[config.mk]
export PLATFORM = ihp-sg13g2
export DESIGN_NAME = load_store_unit
export DESIGN_NICKNAME = d
export VERILOG_FILES = /design/src/rtl/load_store_unit.sv
export SDC_FILE = /design/constraint.sdc
export NUM_CORES = 1
export LEC_CHECK = 0
export BUFFER_PORTS_ARGS = -buffer_cell sg13g2_buf_2
export CAP_MARGIN = 20
export CELL_PAD_IN_SITES_DETAIL_PLACEMENT = 1
export CELL_PAD_IN_SITES_GLOBAL_PLACEMENT = 1
export CORE_UTILIZATION = 44
export CTS_CLUSTER_SIZE = 8
export DETAILED_ROUTE_END_ITERATION = 16
export GPL_ROUTABILITY_DRIVEN = 0
export GPL_TIMING_DRIVEN = 0
export HOLD_SLACK_MARGIN = 0.06
export PLACE_DENSITY_LB_ADDON = 0.1
export SLEW_MARGIN = 20
export SYNTH_ARGS = -nofsm -noshare
export SYNTH_HDL_FRONTEND = slang
export SYNTH_SLANG_ARGS = --single-unit
[constraint.sdc]
create_clock -name clk -period 7.5 [get_ports clk]
set_clock_uncertainty 0.1 [all_clocks]
set_input_delay 0.75 -clock clk [delete_from_list [all_inputs] [get_ports clk]]
set_output_delay 0.75 -clock clk [all_outputs]
set_load 0.005 [all_outputs]
[src/rtl/load_store_unit.sv]
// load_store_unit: single-outstanding load/store initiator in front of a
// word-wide data memory. Sub-word loads are extended here and sub-word
// stores are done as read-modify-write of the containing word.
module load_store_unit #(
  parameter int unsigned MEM_BYTES = 65536
) (
  input  logic        clk,
  input  logic        reset,
  // request channel from the execute stage
  input  logic        req_valid,
  output logic        req_ready,
  input  logic        req_store,
  input  logic [2:0]  req_funct3,
  input  logic [31:0] req_addr,
  input  logic [31:0] req_wdata,
  // response channel back to the pipeline
  output logic        resp_valid,
  input  logic        resp_ready,
  output logic [31:0] resp_data,
  output logic        resp_err,
  // data memory port
  output logic        MemRead,
  output logic        MemWrite,
  output logic [31:0] address,
  output logic [31:0] writeData,
  input  logic [31:0] readData
);

  // Highest byte address at which a full word still fits in memory.
  localparam logic [31:0] LAST_WORD_ADDR = 32'(MEM_BYTES - 4);

  localparam logic [2:0] F3_B  = 3'd0;
  localparam logic [2:0] F3_H  = 3'd1;
  localparam logic [2:0] F3_W  = 3'd2;
  localparam logic [2:0] F3_BU = 3'd4;
  localparam logic [2:0] F3_HU = 3'd5;

  typedef enum logic [2:0] {
    ST_IDLE,
    ST_LOAD,
    ST_RMW,
    ST_STORE,
    ST_RESP
  } state_e;

  state_e      state_q, state_d;
  logic [2:0]  funct3_q, funct3_d;
  // Only the low halfword of store data is needed after accept: full-word
  // stores load writeData directly at the accept edge.
  logic [15:0] wdata_q, wdata_d;
  logic [31:0] address_q, address_d;
  logic [31:0] write_data_q, write_data_d;
  logic [31:0] resp_data_q, resp_data_d;
  logic        resp_err_q, resp_err_d;

  logic        funct3_bad;
  logic        addr_bad;

  // Extend the raw memory word according to the load width code.
  function automatic logic [31:0] load_extend(input logic [2:0] f3,
                                              input logic [31:0] word);
    logic [31:0] result;
    case (f3)
      F3_B:    result = {{24{word[7]}}, word[7:0]};
      F3_H:    result = {{16{word[15]}}, word[15:0]};
      F3_BU:   result = {24'd0, word[7:0]};
      F3_HU:   result = {16'd0, word[15:0]};
      default: result = word;
    endcase
    return result;
  endfunction

  // Overlay the low byte or halfword of store data onto the old word.
  function automatic logic [31:0] store_merge(input logic [2:0] f3,
                                              input logic [31:0] old_word,
                                              input logic [15:0] wd);
    logic [31:0] result;
    if (f3 == F3_B) begin
      result = {old_word[31:8], wd[7:0]};
    end else begin
      result = {old_word[31:16], wd[15:0]};
    end
    return result;
  endfunction

  // Request legality: width code valid for the direction, word fits in memory.
  always_comb begin
    funct3_bad = 1'b0;
    if (req_store) begin
      funct3_bad = (req_funct3 > F3_W);
    end else begin
      funct3_bad = (req_funct3 == 3'd3) || (req_funct3 == 3'd6) ||
                   (req_funct3 == 3'd7);
    end
    addr_bad = (req_addr > LAST_WORD_ADDR);
  end

  // Next-state, datapath updates and handshake/memory strobes.
  always_comb begin
    state_d      = state_q;
    funct3_d     = funct3_q;
    wdata_d      = wdata_q;
    address_d    = address_q;
    write_data_d = write_data_q;
    resp_data_d  = resp_data_q;
    resp_err_d   = resp_err_q;
    req_ready    = 1'b0;
    resp_valid   = 1'b0;
    MemRead      = 1'b0;
    MemWrite     = 1'b0;

    case (state_q)
      ST_IDLE: begin
        req_ready = 1'b1;
        if (req_valid) begin
          funct3_d = req_funct3;
          wdata_d  = req_wdata[15:0];
          if (funct3_bad || addr_bad) begin
            // Rejected requests never touch the memory port registers.
            resp_err_d  = 1'b1;
            resp_data_d = 32'd0;
            state_d     = ST_RESP;
          end else begin
            address_d = req_addr;
            if (!req_store) begin
              state_d = ST_LOAD;
            end else if (req_funct3 == F3_W) begin
              write_data_d = req_wdata;
              state_d      = ST_STORE;
            end else begin
              state_d = ST_RMW;
            end
          end
        end
      end

      ST_LOAD: begin
        MemRead     = 1'b1;
        resp_data_d = load_extend(funct3_q, readData);
        resp_err_d  = 1'b0;
        state_d     = ST_RESP;
      end

      ST_RMW: begin
        MemRead      = 1'b1;
        write_data_d = store_merge(funct3_q, readData, wdata_q);
        state_d      = ST_STORE;
      end

      ST_STORE: begin
        MemWrite    = 1'b1;
        resp_data_d = 32'd0;
        resp_err_d  = 1'b0;
        state_d     = ST_RESP;
      end

      ST_RESP: begin
        resp_valid = 1'b1;
        if (resp_ready) begin
          state_d = ST_IDLE;
        end
      end

      default: begin
        state_d = ST_IDLE;
      end
    endcase
  end

  // State and datapath registers; reset clears everything immediately.
  always_ff @(posedge clk or posedge reset) begin
    if (reset) begin
      state_q      <= ST_IDLE;
      funct3_q     <= 3'd0;
      wdata_q      <= 16'd0;
      address_q    <= 32'd0;
      write_data_q <= 32'd0;
      resp_data_q  <= 32'd0;
      resp_err_q   <= 1'b0;
    end else begin
      state_q      <= state_d;
      funct3_q     <= funct3_d;
      wdata_q      <= wdata_d;
      address_q    <= address_d;
      write_data_q <= write_data_d;
      resp_data_q  <= resp_data_d;
      resp_err_q   <= resp_err_d;
    end
  end

  assign address   = address_q;
  assign writeData = write_data_q;
  assign resp_data = resp_data_q;
  assign resp_err  = resp_err_q;

endmodule
Word-level counts from Yosys, hierarchy flattened
Index checks and enable logic that the tools add are counted.

cells by class
  magnitude comparators = 2
  equality and inequality tests = 17
  mux-type cells = 24
  bitwise operators = 1
  reduce and logical (&&, ||, !) cells = 16

operator list
  operator                                                                            count
  32-bit 2-to-1 mux                                                                   6
  32-bit case mux with 4 select lines                                                 1
  32-bit case mux with 3 select lines                                                 1
  32-bit case mux with 2 select lines                                                 1
  32-bit by 16-bit greater-than comparator with 1-bit output (second input constant)  1
  16-bit 2-to-1 mux                                                                   1
  3-bit == test (second input constant)                                               5
  3-bit by 2-bit == test with 1-bit output (second input constant)                    4
  2-bit != test (second input constant)                                               6
  3-bit case mux with 4 select lines                                                  1
  3-bit 2-to-1 mux                                                                    3
  3-bit AND reduction                                                                 3
  1-bit 2-to-1 mux                                                                    8
  3-bit by 1-bit == test with 1-bit output (second input constant)                    2
  3-bit logical NOT                                                                   2
  5-bit AND reduction                                                                 1
  2-bit AND reduction                                                                 2
  2-bit nonzero test                                                                  2
  2-bit OR reduction                                                                  2
  3-bit by 2-bit greater-than comparator with 1-bit output (second input constant)    1
  1-bit logical OR                                                                    3
  3-bit nonzero test                                                                  1
  2-bit 2-to-1 mux                                                                    1
  1-bit case mux with 2 select lines                                                  1
  1-bit inverter                                                                      1

word-level totals
  bits in registers = 119
  bits of input ports = 104
  output and inout port bits = 101
  logic and storage cells = 67

Logic depth before layout (Yosys ltp)
Gate-level depths: netlist of the first run.

  depth after elaboration = 8
  mapped depth = 8
  mapped depth without buffers = 5

Worst setup path before layout of the first run
Ideal clock, no wire load.

  kind = input port to flip-flop
  start = input port req_addr[18]
  end = register address_q[10] (netlist: address[10])
  setup time = 118 ps
  arrival = 1574 ps
  slack = 5709 ps
  stages = 7
  path through = nor4_1 > nand4_1 > nor2_2 > nand3_1 > buf_4 > buf_8 > mux2_1

on the way
  longest elaborated chain between the ends = 4

ends and longest elaborated chain
  what                                                        line  text
  from (decl)                                                 14    input logic [31:0] req_addr,
  32-bit by 16-bit greater-than comparator with 1-bit output  95    addr_bad = (req_addr > LAST_WORD_ADDR);
  1-bit logical OR                                            118   if (funct3_bad || addr_bad) begin
  1-bit inverter (no source line)                             -
  3-bit AND reduction (no source line)                        -
  to (signal assigned)                                        184   address_q <= address_d;
  to (decl)                                                   51    logic [31:0] address_q, address_d;

No other way between the ends.
A chain may end at the register's enable or synchronous reset.

Worst setup path after layout of the first run
  start = register state_q[2]
  end = output port MemRead

on the way
  longest elaborated chain between the ends = 3

ends and longest elaborated chain
  what                                                                                                  line  text
  from (decl)                                                                                           46    state_e state_q, state_d;
  from (signal assigned)                                                                                181   state_q <= state_d;
  3-bit by 2-bit == test with 1-bit output or 3-bit by 1-bit == test with 1-bit output (tied branches)  112   case (state_q)
  2-bit OR reduction (no source line) (*)                                                               -
  1-bit 2-to-1 mux (*)                                                                                  112
  to (decl)                                                                                             22    output logic MemRead,

Mark *: on every way between the ends. The rest lies on a longest branch, timed or not.

==> results of run 1 <==
[per-stage QoR]
| stage | instance area (sq um) | utilization (%) | power (mW) | worst slack [ns] | hold WS (ns) |
|---|---|---|---|---|---|
| after floorplan | 9810 | - | 0.978 | 4.40 | 0.163 |
| after global placement | 11700 | 53.1 | 1.02 | 3.58 | 0.163 |
| after detailed placement | 12000 | 54.6 | 1.03 | 5.06 | 0.166 |
| after CTS | 13500 | 61.6 | 1.91 | 4.78 | 0.173 |
| after global routing | 13500 | 61.6 | 1.96 | 4.66 | 0.178 |
| final | 13500 | 61.6 | 1.90 | 4.77 | 0.169 |
[where the power goes]
group	total, mW	switching (mW)	internal (mW)
sequential	0.898	0.00825	0.890
clock	0.884	0.249	0.634
combinational	0.122	0.0594	0.0622
[per-layer routing]
metal	GRT usage, %	part of all wire [%]	vias up
Metal5	0	0	-
Metal4	0.291	1.5	0
Metal3	15.7	44	40
Metal2	25.3	55	2041
Metal1	-	-	2282
[placed cells by master, fill, tap and decap left out, types with 2 or more instances in the layout]
cell      count
mux2_1       93
buf_2       209
buf_1        55
nor3_1        2
inv_1        45
buf_8        42
a21o_1        8
nand4_1       5
buf_16       16
and2_1       17
dfrbpq_1    119
nor2_1       13
a21oi_1      35
o21ai_1      34
nand3_1       5
nor3_2        4
nand2_1      24
nand2b_1     16
buf_4         3
nand3b_1      2
nor2b_1       8
nor4_1        4
or2_1         2
[final timing paths]
path                             startpoint             to  slack [ns]  cells past startpoint
worst min-delay path            address[18]    address[18]        0.17                      1
max in group asynchronous             reset     address[5]        6.01                      5
worst max register to register   state_q[2]  writeData[27]        5.57                      9
worst max-delay path             state_q[2]        MemRead        4.77                      9
worst min register to register  address[18]    address[18]        0.17                      1
min in group asynchronous             reset  writeData[23]        0.73                      3
[Yosys cell counts]
cell,number,area share [%]
a21o_1,8,1.0
a21oi_1,35,3.2
a21oi_2,1,0.15
a221oi_1,1,0.15
and2_1,17,1.6
buf_1,12,0.89
buf_2,5,0.46
buf_4,3,0.44
buf_8,9,2.2
dfrbpq_1,119,59
inv_1,36,2.0
mux2_1,93,17
nand2_1,24,1.8
nand2b_1,16,1.5
nand3_1,5,0.46
nand3b_1,2,0.26
nand4_1,5,0.56
nor2_1,13,0.96
nor2_2,1,0.11
nor2b_1,8,0.74
nor3_1,2,0.19
nor3_2,4,0.67
nor4_1,4,0.44
o21ai_1,34,3.1
or2_1,2,0.19
or3_1,1,0.13
or4_1,1,0.15
[flip-flops by register name (all words and copies together) (netlist names)]
register,flops
writeData,32
state_q,3
resp_data,32
address,32
resp_err,1
funct3_q,3
wdata_q,16
[layout make-up]
| cell class | count | area, sq um | share of cell area [%] |
|---|---|---|---|
| sequential | 119 | 5830 | 43.1 |
| multi-input combinational | 277 | 3390 | 25.1 |
| inverter | 36 | 196 | 1.45 |
| timing repair buffer | 247 | 2160 | 16.0 |
| buffer | 29 | 388 | 2.87 |
| clock buffer | 49 | 1500 | 11.1 |
| clock inverter | 9 | 49.0 | 0.362 |
[cells by family (layout without fill, tap and decap cells)]
logic type,after synthesis,after routing,share of synthesized area [%]
muxes,93,93,17.2
and+or+nand+nor,105,105,9.68
AOI/OAI and AO/OA,79,79,7.72
DFF,119,119,59.4
buffers and inverters,65,370,5.96
==> impl_metrics.tcl, run 1 <==
set metrics [dict create \
    gr-usage-all-layers_pct 10.1 \
    root_buffer "buf_8" \
    ctsResizeCount 0 \
    fp.dieW_um 184 \
    finalSetupTns_ns 0 \
    min_period_ns 2.73 \
    maxSlewHeadroom_pct 86.8 \
    cp_common_cell "buf_1" \
    grt_pass1_vias 4958 \
    drive_above_1_share_pct 36.0 \
    cts_htree_levels 5 \
    dieHeight_um 184 \
    post-dp-hpwl_um 20100 \
    path_cells "buf_4 > buf_1 > nand3b_1 > buf_2 > buf_1 > buf_1 > buf_1 > nand2_1 > buf_2" \
    clk_latency_ns 0.36 \
    final_cell_count_no_fill 766 \
    core.rowCount 39 \
    via_per_inst 5.70 \
    yosysWarnings 1 \
    hp-class "reg -> reg" \
    fin_crit_sh_pct 36.4 \
    vias 4363 \
    status "finished, violations left" \
    grt_pass1_wl_um 37400 \
    drc 0 \
    violations "fanout limit" \
    cap_violations 0 \
    grt_max_degree 17 \
    cts_tree "built" \
    drt-total-wl_um 25400 \
    cts_made_buffers 49 \
    syn-num-nets 565 \
    cp-end-kind "output port" \
    tightest_slew_ns 0.331 \
    grt_setup_unrepaired "no" \
    port_buffers 204 \
    finalSetupViolCount 0 \
    slew_violations 0 \
    numPlacedInstances 708 \
    cts_sinks 119 \
    required_ns 6.65 \
    drt_pass1_iterations 4 \
    start_util_pct 44.7 \
    clk_path_buf_depth 3 \
    fillers 1377 \
    cp_top_family "buffers and inverters" \
    hold_buffers 0 \
    clkTransAtPathRegs_ns 0.02 \
    ir_drop_mv 1.53 \
    synth_cells 461 \
    drt_iter0_drc 223 \
    synth.distinct_cells 27 \
    cp_num_buf_inv 7 \
    ys_ff_latch 119 \
    wl_metal3_um 11100 \
    diodes 0 \
    slowest_delay_ns 0.25 \
    worst_path_max_delay_cell "buf_1" \
    syn_avg_cell_area_sq_um 21.3 \
    area_delta_synth_final_pct 37.9 \
    antenna_found_initial 0 \
    cellLeakagePower_nw 559 \
    hold_viol 0 \
    wl_per_cell_um 33.1 \
    critPathMaxFanout 8 \
    drv_fanout 1 \
    seq_area_frac_synth_pct 59.4 \
    cts_setup_buffers 0 \
    taps 0 \
    wl_metal4_um 380 \
    grt_overflow_total 0 \
    nets 863 \
    arrival_ns 1.88 \
    max_freq_mhz 366 \
    drt.antenna.violating_nets 0 \
    p_per_area_mw_per_mm2 141 \
    synth_area_sq_mm 0.00981 \
    die_area_sq_mm 0.0340 \
    crit_type "reg -> out" \
    ios 205 \
    metal2Wirelength_um 13800 \
    core_sq_mm 0.0219 \
    start_kind "flop" \
]
Power figures use the tool's default switching activity.
==> inputs of run 2 (changes only) <==
--- a/config.mk
+++ b/config.mk
@@ -5,11 +5,12 @@
 export SDC_FILE = /design/constraint.sdc
 export NUM_CORES = 1
 export LEC_CHECK = 0
+export ABC_AREA = 1
 export BUFFER_PORTS_ARGS = -buffer_cell sg13g2_buf_2
 export CAP_MARGIN = 20
 export CELL_PAD_IN_SITES_DETAIL_PLACEMENT = 1
 export CELL_PAD_IN_SITES_GLOBAL_PLACEMENT = 1
-export CORE_UTILIZATION = 44
+export CORE_UTILIZATION = 36
 export CTS_CLUSTER_SIZE = 8
 export DETAILED_ROUTE_END_ITERATION = 16
 export GPL_ROUTABILITY_DRIVEN = 0
==> constraint.sdc (replaced) <==
create_clock -name clk -period 2.2 [get_ports clk]
set_clock_uncertainty 0.1 [all_clocks]
set_input_delay 0.22 -clock clk [delete_from_list [all_inputs] [get_ports clk]]
set_output_delay 0.22 -clock clk [all_outputs]
set_load 0.005 [all_outputs]
==> impl_metrics.tcl, run 2 <==
set metrics [dict create \
    rr_worst_depth 16 \
    tightest_slew_ns 0.255 \
    cp-end-kind "flop" \
    cellLeakagePower_nw 836 \
    hold_start "readData[31]" \
    dieHeight_um 206 \
    cts_setup_buffers 0 \
    hp-class "in -> reg" \
    reg2reg_slack_ns 0.15 \
    start_kind "flop" \
    whs_ns 0.0758 \
    synth_area_leaders "dfrbpq_1 (55%), o21ai_1 (7.9%), nand2_2 (6.9%), nand2_1 (6.5%), inv_1 (5.1%)" \
    cts_made_buffers 49 \
    drive_above_1_share_pct 34.6 \
    slew_violations 0 \
    finalSetupViolCount 0 \
    power_frac_clock_pct 42.1 \
    diodes 0 \
    ys_ff_latch 119 \
    synth_area_sq_mm 0.0105 \
    fp.dieW_um 206 \
    hold_viol 0 \
    syn-num-nets 752 \
    crit_type "reg -> reg" \
    rr_startpoint "funct3_q[1]" \
    synth_cells 648 \
    vias 5707 \
    start_util_pct 37.1 \
    required_ns 2.34 \
    final_cell_count_no_fill 1043 \
    status "finished, violations left" \
    wl_metal4_um 923 \
    synth.distinct_cells 25 \
    yosysMostFrequentCell "dfrbpq_1" \
    syn_avg_cell_area_sq_um 16.2 \
    cts_htree_levels 5 \
    metal2Wirelength_um 17000 \
    cts_sinks 119 \
    min_period_ns 2.05 \
    grt_overflow_total 0 \
    final_cell_mix "buf_2 (222), dfrbpq_1 (119), inv_1 (106)" \
    via_per_inst 5.47 \
    clk_latency_ns 0.37 \
    grt_max_degree 17 \
    fin_crit_sh_pct 93.3 \
    seq_area_frac_synth_pct 55.5 \
    p_per_area_mw_per_mm2 463 \
    cts_tree "built" \
    drt_iter0_drc 303 \
    gr-usage-all-layers_pct 9.78 \
    arrival_ns 2.19 \
    holdPathStages 5 \
    power_frac_seq_pct 45.0 \
    maxSlewHeadroom_pct 89.8 \
    core_sq_mm 0.0283 \
    final_common_cell "buf_2" \
    taps 0 \
    port_buffers 204 \
    ios 205 \
    yosys.area.top_type "dfrbpq_1" \
    drt.antenna.violating_nets 0 \
    numPlacedInstances 907 \
    grt_pass1_vias 6344 \
    post-dp-hpwl_um 23800 \
    drc 0 \
    violations "fanout limit" \
    r2r_end "resp_data[22]" \
    internal_power_mw 5.75 \
    max_freq_mhz 487 \
    drv_fanout 1 \
    wl_metal3_um 13100 \
    synth_top_area_share_pct 55.5 \
    synth_common_cells "dfrbpq_1 (119), inv_1 (98), nand2_1 (94)" \
    switchingPower_mw 1.46 \
    drt-total-wl_um 31000 \
    grt_pass1_wl_um 46400 \
    antenna_found_initial 0 \
    die_area_sq_mm 0.0424 \
    core.rowCount 44 \
    combPwrFrac_pct 12.9 \
    clkTransAtPathRegs_ns 0.03 \
    yosysWarnings 1 \
    grt_setup_unrepaired "no" \
    root_buffer "buf_8" \
    ys.flop_type "dfrbpq_1" \
    ir_drop_mv 13.2 \
    sw_frac_of_total_pct 20.2 \
    min_to "resp_data[31]" \
    area_delta_synth_final_pct 48.4 \
    critPathMaxFanout 8 \
    wl_per_cell_um 29.7 \
    clk_path_buf_depth 3 \
    drt_pass1_iterations 5 \
    cap_violations 0 \
    nets 1140 \
]
run 2: final cells by class:
class | instances | area, sq um
fillers | 1886 | 12700
multi-input cells | 390 | 3630
repair buffers | 337 | 3530
flip-flops and latches | 119 | 5830
clock inverters | 9 | 49.0
clock buffers | 49 | 1500
inverters | 102 | 575
plain buffers | 37 | 475
run 2: power by group through the flow:
stage / clock network [mW] / logic (mW) / registers (mW)
6_report: 3.04 / 0.931 / 3.25
5_1_grt: 3.19 / 1.03 / 3.26
4_1_cts: 3.07 / 0.924 / 3.25
3_5_place_dp: 0 / 0.834 / 3.27
3_3_place_gp: 0 / 0.747 / 3.27
2_1_floorplan: 0 / 0.495 / 3.25
run 2: cells by family after synthesis:
| kind of cell | after synthesis | share of synthesized area (%) |
|---|---|---|
| buf+inv | 139 | 9.98 |
| mux | 17 | 2.94 |
| compound gates | 119 | 10.5 |
| flops | 119 | 55.5 |
| simple gates | 254 | 21.1 |
run 2: critical path: stages, from the launching register on:
cell and delay (ns):
dfrbpq_1 0.20, buf_16 0.09, buf_2 0.13, nor2_2 0.09, buf_8 0.08, buf_2 0.12
nand2_2 0.08, buf_2 0.16, inv_8 0.03, buf_1 0.17, nand2_2 0.09, buf_8 0.09
nand2_2 0.08, buf_8 0.10, buf_2 0.13, o21ai_1 0.10, o21ai_1 0.06
run 2: per-layer routing:
metal   part of all wire [%]  vias up  GRT usage [%]
Metal2                    55     2674           25.2
Metal1                     -     2922              -
Metal4                   3.0        2          0.336
Metal5                 0.048        -              0
Metal3                    42      109           14.7
run 2: per-stage QoR:
stage          instance area [sq um]  utilization [%]  power [mW]  worst slack [ns]  setup TNS (ns)
2_1_floorplan                  10500                -        3.75             0.629               0
3_3_place_gp                   12400             43.6        4.01             0.118               0
3_5_place_dp                   12800             45.0        4.10           -0.0795          -0.502
4_1_cts                        15500             54.8        7.24            0.0428               0
5_1_grt                        15600             55.0        7.47            0.0378               0
6_report                       15600             55.0        7.22             0.147               0
run 2: worst max-delay path by stage:
| stage | start | end | slack (ns) | depth (start not counted) |
|---|---|---|---|---|
| after floorplan | reset | address[0] | 0.63 | 1 |
| after global placement | reset | writeData[2] | 0.12 | 2 |
| after detailed placement | funct3_q[1] | resp_data[17] | -0.08 | 16 |
| after CTS | funct3_q[1] | resp_data[17] | 0.04 | 16 |
| after global routing | funct3_q[1] | resp_data[22] | 0.04 | 16 |
| final | funct3_q[1] | resp_data[22] | 0.15 | 16 |
run 2: timing repair:
item,CTS,global route
endpoints found under the setup margin,8,8
resized for setup,2,2
hold buffers,75,3
hold endpoints to repair,74,3
==> inputs of run 3 (changes only) <==
--- a/config.mk
+++ b/config.mk
@@ -16,7 +16,7 @@
 export GPL_ROUTABILITY_DRIVEN = 0
 export GPL_TIMING_DRIVEN = 0
 export HOLD_SLACK_MARGIN = 0.06
-export PLACE_DENSITY_LB_ADDON = 0.1
+export PLACE_DENSITY = 0.76
 export SLEW_MARGIN = 20
 export SYNTH_ARGS = -nofsm -noshare
 export SYNTH_HDL_FRONTEND = slang
==> impl_metrics.tcl, run 3 (synthesis gave the netlist of run 2 again) <==
set metrics [dict create \
    p_per_area_mw_per_mm2 460 \
    fp.dieW_um 206 \
    final_common_cell "buf_2" \
    p_total_mw 7.25 \
    diodes 0 \
    hp-class "in -> reg" \
    dieHeight_um 206 \
    finalSetupViolCount 0 \
    antenna_found_initial 0 \
    ir_drop_mv 17.6 \
    maxSlewHeadroom_pct 88.3 \
    core_sq_mm 0.0283 \
    dp_worst_setup_slack_ns -0.304 \
    start_util_pct 37.1 \
    cp_common_cell "buf_2" \
    ios 205 \
    combPwrFrac_pct 13.3 \
    hold_viol 0 \
    crit_type "reg -> reg" \
    min_period_ns 2.02 \
    final_cell_count_no_fill 1054 \
    cts_htree_levels 5 \
    cp-end-kind "flop" \
    required_ns 2.34 \
    worst_path_max_delay_cell "dfrbpq_1" \
    cp_num_buf_inv 11 \
    clk_path_buf_depth 3 \
    cellLeakagePower_nw 818 \
    fin_area_sq_mm 0.0157 \
    taps 0 \
    drc 0 \
    final_cell_mix "buf_2 (224), dfrbpq_1 (119), inv_1 (106)" \
    cts_sinks 119 \
    grt_setup_unrepaired "no" \
    final_util_pct 55.6 \
    place_area_sq_mm 0.0128 \
    gr-usage-all-layers_pct 10.5 \
    grt_max_degree 17 \
    numPlacedInstances 909 \
    arrival_ns 2.16 \
    grt_overflow_total 0 \
    post-dp-hpwl_um 23300 \
    internal_power_mw 5.77 \
    slew_violations 0 \
    start_kind "flop" \
    port_buffers 204 \
    vias 5729 \
    via_per_inst 5.44 \
    power_frac_clock_pct 41.9 \
    drive_above_1_share_pct 34.4 \
    max_freq_mhz 495 \
    status "finished, violations left" \
    setup_ws_ns 0.180 \
    wl_per_cell_um 31.2 \
    die_area_sq_mm 0.0424 \
    clkTransAtPathRegs_ns 0.03 \
    power_frac_seq_pct 44.8 \
    finalSetupTns_ns 0 \
    cp_top_family "buffers and inverters" \
    area_delta_synth_final_pct 49.9 \
    root_buffer "buf_8" \
    drv_fanout 1 \
    switchingPower_mw 1.48 \
    grt_pass1_vias 6316 \
    slowest_delay_ns 0.21 \
    critPathMaxFanout 8 \
    clk_latency_ns 0.37 \
    whs_ns 0.0623 \
    drt-total-wl_um 32900 \
    core.rowCount 44 \
    sw_frac_of_total_pct 20.5 \
    nets 1151 \
    cts_tree "built" \
    path_cells "buf_16 > buf_2 > nor2_2 > buf_8 > buf_2 > nand2_2 > buf_2 > inv_8 > buf_2 > nand2_2 > buf_8 > buf_2 > nand2_2 > buf_8 > buf_2 > o21ai_1 > o21ai_1" \
    tightest_slew_ns 0.293 \
    cap_violations 0 \
    cts_made_buffers 49 \
    drt_iter0_drc 312 \
    drt_pass1_iterations 5 \
    drt.antenna.violating_nets 0 \
    violations "fanout limit" \
    fin_crit_sh_pct 91.8 \
    grt_pass1_wl_um 48900 \
]
-- run 3: layout make-up --
cell class	count	area, sq um
multi-input combinational	390	3630
sequential	119	5830
clock inverter	9	49.0
timing repair buffer	348	3690
inverter	102	575
buffer	37	475
fill	1914	12600
clock buffer	49	1500
-- run 3: routing by layer --
metal	wire length, um	global-route usage, %	vias up
Metal1	-	-	2938
Metal2	17200	26.3	2680
Metal3	14600	16.1	111
Metal4	1100	0.546	0
Metal5	0	0	-
-- run 3: worst min-delay path: cells and delay by family --
family	cells	cell delay, ns
buffers and inverters	2	0.10
AND/OR/NAND/NOR	1	0.05
AO/OA/AOI/OAI	2	0.11
-- run 3: power by group through the flow --
stage | Clock (mW) | Sequential (mW) | Combinational, mW
after floorplan | 0 | 3.25 | 0.495
after global placement | 0 | 3.27 | 0.763
after detailed placement | 0 | 3.27 | 0.840
after CTS | 3.06 | 3.25 | 0.948
after global routing | 3.18 | 3.26 | 1.06
final | 3.04 | 3.25 | 0.961
-- run 3: worst paths after layout --
path / endpoint / slack, ns / from / cells after the start
min in group asynchronous: wdata_q[10] / 0.35 / reset / 4
max in group asynchronous: resp_data[17] / 1.01 / reset / 6
min: resp_data[8] / 0.06 / readData[8] / 5
min reg2reg: address[26] / 0.17 / address[26] / 1
max reg2reg: resp_data[18] / 0.18 / funct3_q[1] / 17
max: resp_data[18] / 0.18 / funct3_q[1] / 17
-- run 3: repair_timing --
item | in CTS | in global routing
gates cloned | 0 | 0
hold endpoints to repair | 81 | 0
hold buffers | 86 | 0
endpoints found under the setup margin | 16 | 8
setup buffers | 1 | 0
resized for setup | 4 | 2
pin swaps | 1 | 0
